$ cat src/rtl/xif_result_queue.sv
// FIFO that buffers FPU results for the core-side result interface, with a
// per-id kill table so results of killed instructions are consumed and dropped.
module xif_result_queue #(
    parameter int unsigned DEPTH      = 4,
    parameter int unsigned X_ID_WIDTH = 4,
    parameter int unsigned XLEN       = 32
) (
    input  logic                      ck,
    input  logic                      rst,
    input  logic                      in_valid,
    output logic                      in_ready,
    input  logic [X_ID_WIDTH-1:0]     in_id,
    input  logic [XLEN-1:0]           in_data,
    input  logic [4:0]                in_rd,
    input  logic                      in_we,
    output logic                      out_valid,
    input  logic                      out_ready,
    output logic [X_ID_WIDTH-1:0]     out_id,
    output logic [XLEN-1:0]           out_data,
    output logic [4:0]                out_rd,
    output logic                      out_we,
    input  logic                      commit_valid,
    input  logic [X_ID_WIDTH-1:0]     commit_id,
    input  logic                      commit_kill,
    output logic [$clog2(DEPTH):0]    count,
    output logic [7:0]                drop_cnt
);

    localparam int unsigned AW  = $clog2(DEPTH);
    localparam int unsigned CW  = AW + 1;
    localparam int unsigned NID = 1 << X_ID_WIDTH;

    typedef struct packed {
        logic [X_ID_WIDTH-1:0] id;
        logic [XLEN-1:0]       data;
        logic [4:0]            rd;
        logic                  we;
    } entry_t;

    entry_t           mem_q [DEPTH];
    entry_t           head;
    logic [AW-1:0]    wptr_q, wptr_d;
    logic [AW-1:0]    rptr_q, rptr_d;
    logic [CW-1:0]    count_q, count_d;
    logic [NID-1:0]   kill_q, kill_d;
    logic [7:0]       drop_cnt_q, drop_cnt_d;

    logic             accept;
    logic             kill_hit;
    logic             push;
    logic             drop;
    logic             pop;

    // Handshake status depends only on registered occupancy.
    assign in_ready  = (count_q < CW'(DEPTH));
    assign out_valid = (count_q != '0);
    assign accept    = in_valid && in_ready;
    // A kill issued in the same cycle as the result still catches it.
    assign kill_hit  = kill_q[in_id] || (commit_valid && commit_kill && (commit_id == in_id));
    assign push      = accept && !kill_hit;
    assign drop      = accept && kill_hit;
    assign pop       = out_valid && out_ready;

    assign head     = mem_q[rptr_q];
    assign out_id   = head.id;
    assign out_data = head.data;
    assign out_rd   = head.rd;
    assign out_we   = head.we;
    assign count    = count_q;
    assign drop_cnt = drop_cnt_q;

    // Next-state for pointers, occupancy, kill table and drop counter.
    always_comb begin
        wptr_d     = wptr_q;
        rptr_d     = rptr_q;
        count_d    = count_q;
        kill_d     = kill_q;
        drop_cnt_d = drop_cnt_q;

        if (push) wptr_d = wptr_q + AW'(1);
        if (pop)  rptr_d = rptr_q + AW'(1);

        case ({push, pop})
            2'b10:   count_d = count_q + CW'(1);
            2'b01:   count_d = count_q - CW'(1);
            default: count_d = count_q;
        endcase

        // The drop consumes the kill, so its clear is applied after the commit update.
        if (commit_valid) kill_d[commit_id] = commit_kill;
        if (drop)         kill_d[in_id]     = 1'b0;

        if (drop && (drop_cnt_q != 8'hFF)) drop_cnt_d = drop_cnt_q + 8'd1;
    end

    always_ff @(posedge ck or negedge rst) begin
        if (!rst) begin
            wptr_q     <= '0;
            rptr_q     <= '0;
            count_q    <= '0;
            kill_q     <= '0;
            drop_cnt_q <= '0;
        end else begin
            wptr_q     <= wptr_d;
            rptr_q     <= rptr_d;
            count_q    <= count_d;
            kill_q     <= kill_d;
            drop_cnt_q <= drop_cnt_d;
        end
    end

    // Payload storage needs no reset; it is only observed while out_valid is high.
    always_ff @(posedge ck) begin
        if (push) begin
            mem_q[wptr_q] <= '{id: in_id, data: in_data, rd: in_rd, we: in_we};
        end
    end

endmodule

$ cat config.mk
export PLATFORM = asap7
export DESIGN_NAME = xif_result_queue
export DESIGN_NICKNAME = d
export VERILOG_FILES = /design/src/rtl/xif_result_queue.sv
export SDC_FILE = /design/constraint.sdc
export NUM_CORES = 1
export LEC_CHECK = 0
export ABC_AREA = 1
export BUFFER_PORTS_ARGS = -buffer_cell BUFx2_ASAP7_75t_R
export CELL_PAD_IN_SITES_DETAIL_PLACEMENT = 0
export CELL_PAD_IN_SITES_GLOBAL_PLACEMENT = 1
export CORE_ASPECT_RATIO = 1.5
export CORE_MARGIN = 1
export CORE_UTILIZATION = 49
export CORNER = BC
export CTS_CLUSTER_DIAMETER = 15
export DETAILED_ROUTE_END_ITERATION = 8
export HOLD_SLACK_MARGIN = 8.0
export PLACE_DENSITY_LB_ADDON = 0.12
export SYNTH_ARGS = -nofsm -noshare
export SYNTH_HDL_FRONTEND = slang
export SYNTH_SLANG_ARGS = --single-unit
$ cat constraint.sdc
# times in ps, capacitances in fF
create_clock -name ck -period 350 [get_ports ck]
set_clock_uncertainty 20 [all_clocks]
set_input_delay 70 -clock ck [delete_from_list [all_inputs] [get_ports ck]]
set_output_delay 70 -clock ck [all_outputs]
set_load 5 [all_outputs]
==> reports/qor.txt, run 1 <==
Post-CTS Setup Repair Bufs - 0
Vias in the first global route - 11.3k
Initial Util - 49.8%
Final Critical Period - 338 ps
Total Wirelength - 3.48 mm
Final period utilization - 96.6%
Skew-Pair Late Insertion Delay - 62 ps
Diode count - 0
Post-route insts no fill - 1704
H-tree Lvls - 4
Synth async-reset ratio - 15.6%
Worst Hold Class - in -> async
Max clock buf depth - 2
P per Cell Area - 30000 mW/mm2
Share of the synthesized area in the top cell type - 26.6%
Final setup viols - 0
Commonest cells post-synth - 248 x NAND2x1, 212 x INVx1, 185 x OAI21x1
Core ar. - 370 um2
Endpoint class of the critical path - primary output
CTS Buf Count - 17
Pin count of the biggest net entering global routing - 90
Die Height - 25.8 um
YS warnings - 1
Tot GR Track Use - 9.38%
Synth area leader - DFFHQNx1
CTS clk-pin slew, worst paths - 12 ps
Final setup TNS - 0 ps
Wire length on M3 - 1.84 mm
Fill count - 2098
M2 Wirelength - 1.38 mm
RD Place Congestion - 0.528
Max_slew headroom - 26.7%
Io pins - 107
Netlist cell types - 26
Status - completed
Post-Syn Area - 184 um2
Max Slew Vio Count - 0
Max_cap viols - 0
Worst Path Arrival - 248 ps
Layout area overhead - 7.39%
CTS root buf - BUFx8
Die Wd - 17.8 um
First-pass GRT wire length - 5.66 mm
Sink Count - 199
Top cells by area, synth - DFFHQNx1 27%, NAND3x1 15%, NAND2x1 12%
Final Hold Fails - 0
Max Clock Freq - 2960 MHz
Crit Path Class - reg -> out
Final ANT Viol Nets - 0
Routed via count - 11.7k
Syn_area_per_cell - 0.125 um2
Number of DRC violations after detailed routing - 0
M4 wire length - 200 um
RSZ-0062 raised after global routing - false
Post-DP HPWL - 2.24 mm
Peak VDD IR - 14500 uV
Die area - 460 um2
GRT overflow - 0
Drt pass-1 iters - 4
TritonCTS clock tree - done
Row cnt - 87
DR iter-0 viols - 199
Most common cell in the synthesized netlist - NAND2x1
Ys flop type - DFFHQNx1
Sequential area share after synthesis - 32.9%
Startpoint types - flop
Yosys reg bits - 199
Layout net count - 1569
I/O Buffers - 106
Placed Cells - 1671
Via/cell ratio - 6.86
Slew @ Worst Pin - 234 ps
Required time of the critical path - 260 ps
Critical Path Fanout Max - 33
Cell count after synthesis - 1475
Total power - 5.94 mW
Layout cell share with drive strength beyond 1 - 13.9%
Detailed-route wire length per cell - 2.04 um
Pleak - 113 nW
[kinds of logic after synthesis]
logic type	synth area share, %
AOI/OAI and AO/OA	22.4
xor gates and xnor gates	1.22
buffers and inverters	12.5
DFF	32.9
other	0.0237
and+or+nand+nor	30.9
[metal layers]
| layer | vias to the layer above | share of wire, % | GRT usage [%] |
|---|---|---|---|
| M1 | 4715 | - | - |
| M2 | 6572 | 40 | 20.8 |
| M3 | 350 | 53 | 20.4 |
| M4 | 55 | 5.8 | 2.25 |
| M5 | 0 | 1.7 | 1.95 |
| M6 | 0 | 0 | 0 |
| M7 | - | 0 | 0 |
[placed cells by master, fill, tap and decap left out, drive strengths merged]
| cell | count |
|---|---|
| XOR2 | 14 |
| NAND3 | 171 |
| NOR2 | 44 |
| INV | 221 |
| OAI22 | 1 |
| AND2 | 8 |
| TIEHI | 31 |
| NAND2 | 251 |
| AO21 | 168 |
| DFFASRHQN | 31 |
| DFFHQN | 168 |
| OAI21 | 185 |
| AND3 | 23 |
| NOR3 | 3 |
| AOI21 | 42 |
| BUF | 169 |
[area by class of cell]
class | count | area (um2) | share of cell area [%]
Clock buffer | 26 | 6.46 | 3.26
Clock inverter | 6 | 0.467 | 0.236
Inverter | 215 | 9.55 | 4.82
Multi-Input combinational cell | 910 | 101 | 50.9
Sequential cell | 199 | 60.7 | 30.7
Tap cell | 174 | 5.07 | 2.56
Tie cell | 31 | 1.36 | 0.685
Timing Repair Buffer | 143 | 13.7 | 6.91
[state kept, by name, summed over array words and instances (netlist names)]
signal and cells:
drop_cnt 8, kill_q 16, count 3, rptr_q 2, wptr_q 2, mem_q 168
[power breakdown]
group | internal [mW] | switching, mW | total, mW | leakage, nW
clock | 0.521 | 0.356 | 0.877 | 6.63
combinational | 1.17 | 2.12 | 3.30 | 76.7
sequential | 1.54 | 0.233 | 1.77 | 30.1
[path summary, 6_finish.rpt]
path,from,to,slack [ps],cells after the start
min in group ck,in_rd[2],mem_q[0][3]$_DFFE_PP_,13,3
max in group asynchronous,rst,kill_q[11]$_DFF_PN0_,263,2
setup / recovery,rptr_q[1]$_DFFE_PN0P_,out_data[15],12,6
hold reg to reg,drop_cnt[6]$_DFFE_PN0P_,drop_cnt[6]$_DFFE_PN0P_,18,1
hold / removal,rst,drop_cnt[3]$_DFFE_PN0P_,11,2
setup reg to reg,kill_q[12]$_DFF_PN0_,mem_q[3][20]$_DFFE_PP_,82,10
[stage by stage]
step	utilization [%]	area [um2]	hold WS (ps)	setup slack (ps)
CTS	53.5	198	9.99	3.50
floorplan	-	186	17.0	57.0
global placement	51.6	191	18.0	23.6
global route	53.5	198	11.6	2.28
detailed placement	51.6	191	18.0	21.8
finish	53.5	198	11.1	11.8
[worst max-delay path, stage by stage, from the launching register on]
cell,delay (ps)
DFFASRHQNx1,52
INVx4,22
BUFx6f,28
AO21x1,23
AO21x1,17
NAND2x1,10
BUFx2,21
[repair_timing]
action                                  in CTS  in global routing
endpoints found under the hold margin        7                  0
resized for setup                            0                  2
hold buffers                                 1                  0
endpoints found under the setup margin       0                 21
(Power assumes the default switching activity.)
==> run 2: changes to the inputs <==
ABC_AREA = default   (was 1)
CORE_UTILIZATION = 48   (was 49)
==> reports/qor.txt, run 2 <==
TritonCTS clock tree - done
Die area - 365 um2 (-21%)
Layout area overhead - 13.5%
Setup WS post-layout - 11.5 ps (-0.261 ps)
Max Slew Vio Count - 0 (unchanged)
Final Hold Fails - 0 (unchanged)
RSZ-0062 raised after global routing - false
Max Used Layer - M5
Die Height - 22.9 um (-11%)
Fill count - 1588 (-24%)
Post-CTS Setup Repair Bufs - 0 (unchanged)
Final setup TNS - 0 ps (unchanged)
Max clock buf depth - 2 (unchanged)
Critical R2R Capture - mem_q[0][35]$_DFFE_PP_
Max_slew headroom - 66.4% (+40 points)
M2 Wirelength - 1.02 mm (-26%)
Placed Cells - 1287 (-23%)
Final period utilization - 96.7% (about the same)
Slew @ Worst Pin - 107 ps (-127 ps)
Post-DP HPWL - 1.79 mm (-20%)
Crit Path Class - reg -> out
Synth async-reset ratio - 15.6% (unchanged)
RD Place Congestion - 0.536 (+1.5%)
Clock power frac - 14.4% (-0.4 points)
Commonest non-fill, non-tap cell in the layout - NAND2x1
Row cnt - 77 (-11%)
Share of the synthesized area in the top cell type - 35.1% (+8.5 points)
CTS clk-pin slew, worst paths - 13 ps (+2 ps)
Pin count of the biggest net entering global routing - 62 (-31%)
Endpoint class of the critical path - primary output
Final ANT Viol Nets - 0 (unchanged)
CTS Buf Count - 17 (unchanged)
Top cells by area, synth - DFFHQNx1 35%, NAND2x1 14%, OA21x2 13%
Cells on worst reg2reg path - 8 (-2)
Internal Power - 3.27 mW (+1.1%)
Adder-cell share of the synthesized area - 0% (unchanged)
Worst Hold End - mem_q[2][34]$_DFFE_PP_
Required time of the critical path - 260 ps (about the same)
Switching portion of total power - 36.1% (-9.6 points)
Core ar. - 289 um2 (-22%)
Simple-gate share of the synthesized area - 21.1% (-9.9 points)
Startpoint types - flop
Hold path depth - 3
YS warnings - 1 (unchanged)
Netlist cell types - 31 (+19%)
Drt pass-1 iters - 3 (-1)
Critical Path Fanout Max - 36 (+9.1%)
Die Wd - 15.9 um (-11%)
Commonest cells post-synth - 221 x NAND2x1, 175 x OA21x2, 168 x DFFHQNx1
Vias in the first global route - 8881 (-21%)
Total Wirelength - 2.62 mm (-25%)
Initial Util - 48.4% (-1.4 points)
Sink Count - 199 (unchanged)
Number of DRC violations after detailed routing - 0 (unchanged)
Layout cell share with drive strength beyond 1 - 43.1% (+29 points)
CTS root buf - BUFx4
Max_cap viols - 0 (unchanged)
Most frequent cells in the layout - 221 x NAND2x1, 175 x OA21x2, 168 x DFFHQNx1
Final Critical Period - 338 ps (+0.261 ps)
Reg with most FFs - mem_q
Syn_area_per_cell - 0.134 um2 (+6.9%)
M4 wire length - 174 um (-13%)
Io pins - 107 (unchanged)
Routed via count - 9267 (-21%)
R2r setup slk - 64 ps (-18 ps)
Yosys reg bits - 199 (unchanged)
I/O Buffers - 106 (unchanged)
Wire length on M3 - 1.35 mm (-26%)
Reg2reg start - kill_q[9]$_DFF_PN0_
Post-synthesis compound-gate area fraction - 26.5% (+4.1 points)
Ys flop type - DFFHQNx1
Layout net count - 1245 (-21%)
Tot GR Track Use - 9.05% (-0.34 points)
Beginning of the critical path - rptr_q[0]$_DFFE_PN0P_
GRT overflow - 0 (unchanged)
Cell count after synthesis - 1045 (-29%)
H-tree Lvls - 4 (unchanged)
Worst Hold Class - in -> reg
Detailed-route wire length per cell - 1.93 um (-5.5%)
Most common cell in the synthesized netlist - NAND2x1
Post-Syn Area - 140 um2 (-24%)
Via/cell ratio - 6.81 (-0.69%)
Max Clock Freq - 2950 MHz (about the same)
XOR/XNOR share of the synthesized area - 1.87% (+0.65 points)
Status - completed
Sequential area share after synthesis - 43.5% (+11 points)
Diode count - 0 (unchanged)
Worst Path Arrival - 248 ps (about the same)
DR iter-0 viols - 179 (-10%)
Final setup viols - 0 (unchanged)
Logic pwr share - 49.3% (-6.1 points)
Pre-CTS WS - 10.3 ps (-11.5 ps)
Max FFs per register - 168 (unchanged)
Hold_sp - in_data[28]
Main combinational cell family by area after synthesis - compound AO/OA/AOI/OAI gates
P per Cell Area - 32200 mW/mm2 (+7.3%)
Finished Core Util - 55.0% (+1.5 points)
Peak VDD IR - 7490 uV (-48%)
First-pass GRT wire length - 4.26 mm (-25%)
Post-route insts no fill - 1360 (-20%)
Switch Pwr - 1.84 mW (-32%)
Pleak - 94.8 nW (-16%)
Skew-Pair Late Insertion Delay - 65 ps (+3 ps)
Synth area leader - DFFHQNx1
Sequential Power Share - 36.3% (+6.5 points)
==> run 2: per-stage QoR <==
stage / hold WS (ps) / power [mW] / area (um2)
finish: 15.5 / 5.11 / 159
global route: 10.8 / 5.29 / 159
CTS: 9.30 / 5.15 / 159
detailed placement: 21.1 / 4.41 / 150
global placement: 21.4 / 4.40 / 150
floorplan: 19.6 / 4.03 / 141
==> run 2: area by class of cell <==
| class | count | area [um2] | area share, % |
|---|---|---|---|
| multi-input cells | 697 | 69.1 | 43.6 |
| flip-flops and latches | 199 | 60.7 | 38.3 |
| repair buffers | 177 | 14.2 | 8.93 |
| clock buffers | 28 | 5.35 | 3.37 |
| well taps | 154 | 4.49 | 2.83 |
| inverters | 70 | 3.09 | 1.95 |
| tie cells | 31 | 1.36 | 0.855 |
| clock inverters | 4 | 0.292 | 0.184 |
==> run 2: per-layer routing <==
metal | track usage [%] | vias up
M7 | 0 | -
M6 | 0 | 0
M5 | 2.86 | 0
M4 | 2.43 | 67
M3 | 19.2 | 366
M2 | 19.5 | 5098
M1 | - | 3736
==> run 2: worst max-delay path: stages, from the launching register on <==
cell and delay (ps):
DFFASRHQNx1 54, BUFx3 41, OR2x2 29, OAI21x1 8, AO21x1 16, BUFx2 20
==> run 2: kinds of logic (layout without fill, tap and decap cells) <==
kind of cell    count (synthesis)  count (layout)
compound gates                349             349
simple gates                  332             332
flops                         199             199
buf+inv                       148             279
xor+xnor                       16              16
other cells                     1              31
==> run 2: worst max-delay path by stage <==
stage	to	slack (ps)	cells past startpoint
after floorplan	mem_q[3][24]$_DFFE_PP_	37	11
after global placement	mem_q[0][28]$_DFFE_PP_	14	9
after detailed placement	mem_q[0][25]$_DFFE_PP_	10	9
after CTS	out_data[19]	14	5
after global routing	out_data[20]	4	5
final	out_data[19]	12	5
==> run 2: timing repair <==
action | in CTS | in global routing
hold buffers | 40 | 1
setup endpoints to repair | 15 | 0
gates resized for setup | 1 | 0
endpoints found under the hold margin | 184 | 1
==> run 2: power groups by stage <==
stage / combinational [mW] / sequential [mW] / clock, mW
finish: 2.52 / 1.86 / 0.734
global route: 2.64 / 1.88 / 0.768
global placement: 2.52 / 1.89 / 0
detailed placement: 2.53 / 1.88 / 0
floorplan: 2.17 / 1.86 / 0
CTS: 2.54 / 1.86 / 0.745
==> run 3: changes to the inputs <==
--- a/constraint.sdc
+++ b/constraint.sdc
@@ -4,3 +4,3 @@
 set_input_delay 70 -clock ck [delete_from_list [all_inputs] [get_ports ck]]
 set_output_delay 70 -clock ck [all_outputs]
-set_load 5 [all_outputs]
+set_load 1 [all_outputs]
==> reports/qor.txt, run 3 (synthesis results as in run 2) <==
Status - completed
Logic pwr share - 46.6% (-2.7 points)
CTS Buf Count - 17 (unchanged)
H-tree Lvls - 4 (unchanged)
Sink Count - 199 (unchanged)
Tot GR Track Use - 9.06% (+0.017 points)
I/O Buffers - 106 (unchanged)
CTS root buf - BUFx4
Layout area overhead - 13.2%
Largest delay share family, worst path - flip-flops
Cells on worst reg2reg path - 8 (unchanged)
CP max-delay cell - DFFASRHQNx1
Max Clock Freq - 2990 MHz (+1.2%)
Initial Util - 48.4% (unchanged)
Diode count - 0 (unchanged)
Switch Pwr - 1.57 mW (-15%)
Stages on the worst setup path - 5 (unchanged)
Vias in the first global route - 8736 (-1.6%)
Required time of the critical path - 260 ps (about the same)
P per Cell Area - 30200 mW/mm2 (-6.2%)
TritonCTS clock tree - done
Placed Cells - 1286 (-0.078%)
Die Height - 22.9 um (unchanged)
Die area - 365 um2 (unchanged)
Row cnt - 77 (unchanged)
Most frequent cells in the layout - 221 x NAND2x1, 175 x OA21x2, 168 x DFFHQNx1
Clock power frac - 14.6% (+0.2 points)
Final setup viols - 0 (unchanged)
Final period utilization - 95.6% (-1.1 points)
Endpoint class of the critical path - primary output
Via/cell ratio - 6.80 (-0.16%)
Crit Path Class - reg -> out
Post-DP HPWL - 1.77 mm (-0.99%)
Largest stage delay, worst path - 53 ps (about the same)
Max Slew Vio Count - 0 (unchanged)
Crit path cell chain - BUFx6f, NAND2x1, OA211x2, AO21x1, BUFx2
Hold_sp - in_data[26]
GRT overflow - 0 (unchanged)
Final ANT Viol Nets - 0 (unchanged)
Wire length on M3 - 1.35 mm (-0.22%)
M2 Wirelength - 1.04 mm (+2.1%)
Die Wd - 15.9 um (unchanged)
Routed via count - 9245 (-0.24%)
Core ar. - 289 um2 (unchanged)
DR iter-0 viols - 139 (-22%)
Worst Path Buf+Inv - 2 (unchanged)
Commonest non-fill, non-tap cell in the layout - NAND2x1
Sequential Power Share - 38.8% (+2.5 points)
Final Critical Period - 335 ps (-3.91 ps)
Layout cell share with drive strength beyond 1 - 43.1% (-0.047 points)
Hold path depth - 3 (unchanged)
CTS clk-pin slew, worst paths - 14 ps (about the same)
Io pins - 107 (unchanged)
Detailed-route wire length per cell - 1.93 um (+0.26%)
Number of DRC violations after detailed routing - 0 (unchanged)
Critical Path Fanout Max - 66 (+83%)
Pin count of the biggest net entering global routing - 67 (+8.1%)
Worst Path Arrival - 245 ps (-4 ps)
M4 wire length - 170 um (-2.3%)
Max clock buf depth - 2 (unchanged)
Skew-Pair Late Insertion Delay - 65 ps (about the same)
Beginning of the critical path - rptr_q[0]$_DFFE_PN0P_
Peak VDD IR - 7530 uV (+0.59%)
Reg with most FFs - mem_q
Reg2reg start - kill_q[1]$_DFF_PN0_
Post-CTS Setup Repair Bufs - 0 (unchanged)
Pleak - 94.3 nW (-0.49%)
Drt pass-1 iters - 3 (unchanged)
Post-route insts no fill - 1359 (-0.074%)
Worst Hold Class - in -> reg
Final Hold Fails - 0 (unchanged)
Total Wirelength - 2.63 mm (+0.19%)
Layout net count - 1244 (-0.080%)
Startpoint types - flop
Final setup TNS - 0 ps (unchanged)
RSZ-0062 raised after global routing - false
Max_slew headroom - 65.0% (-1.4 points)
Switching portion of total power - 32.9% (-3.2 points)
First-pass GRT wire length - 4.24 mm (-0.35%)
RD Place Congestion - 0.537 (+0.22%)
Internal Power - 3.21 mW (-1.8%)
Slew @ Worst Pin - 112 ps (+4.54 ps)
Max FFs per register - 168 (unchanged)
Max_cap viols - 0 (unchanged)
[run 3: cell types whose count changed in the layout (fill, tap and decap cells not counted)]
cell	before	now
BUFx8	0	1
BUFx4f	4	0
BUFx3	16	15
BUFx2	149	147
INVx3	4	7
BUFx24	1	0
INVx4	0	3
[run 3: area by class of cell]
| type | instances | area, um2 |
|---|---|---|
| tie | 31 | 1.36 |
| sequential | 199 | 60.7 |
| timing repair buffer | 176 | 14.1 |
| clock inverter | 10 | 0.773 |
| multi-input combinational | 697 | 69.1 |
| fill | 1556 | 130 |
| inverter | 70 | 3.09 |
| clock buffer | 22 | 4.48 |
| tap | 154 | 4.49 |
[run 3: final timing paths]
path	to	slack, ps
max in group asynchronous	kill_q[5]$_DFF_PN0_	258
worst min register to register	drop_cnt[7]$_DFFE_PN0P_	22
worst min-delay path	mem_q[2][32]$_DFFE_PP_	15
worst max register to register	mem_q[0][30]$_DFFE_PP_	61
worst max-delay path	out_data[29]	15
min in group asynchronous	drop_cnt[3]$_DFFE_PN0P_	20
[run 3: layer usage]
layer	part of all wire, %	vias up	track usage, %
M4	6.5	63	2.85
M3	51	326	19.1
M7	0	-	0
M6	0	0	0
M1	-	3736	-
M2	40	5120	19.7
M5	2.5	0	2.52
[run 3: power by group through the flow]
stage / Clock, mW / Sequential, mW / Combinational [mW]
floorplan: 0 / 1.85 / 1.89
global placement: 0 / 1.89 / 2.22
CTS: 0.705 / 1.86 / 2.25
finish: 0.698 / 1.85 / 2.23
global route: 0.731 / 1.88 / 2.35
detailed placement: 0 / 1.88 / 2.23
[run 3: worst reg2reg max path, stage by stage, from the launching register on]
cell and delay, ps:
DFFASRHQNx1 48, NAND2x1 7, OA211x2 26, AO21x1 17
AO221x2 32, OR5x2 51, BUFx6f 25, NAND2x1 36
OA21x2 18
[run 3: repair_timing]
item / 4_1_cts / 5_1_grt
endpoints found under the hold margin: 184 / 3
hold buffers: 40 / 1
endpoints found under the setup margin: 0 / 25
resized for setup: 0 / 1
[run 3: per-stage QoR]
stage          utilization, %  setup WS (ps)  power (mW)  area, um2  hold WS, ps
2_1_floorplan               -           37.2        3.74        141         19.6
3_3_place_gp             51.9           14.3        4.11        150         21.4
3_5_place_dp             51.9           12.0        4.12        150         21.2
4_1_cts                  54.8           1.80        4.81        158         9.92
5_1_grt                  54.8           5.48        4.96        158         10.0
6_report                 54.8           15.5        4.78        158         14.6
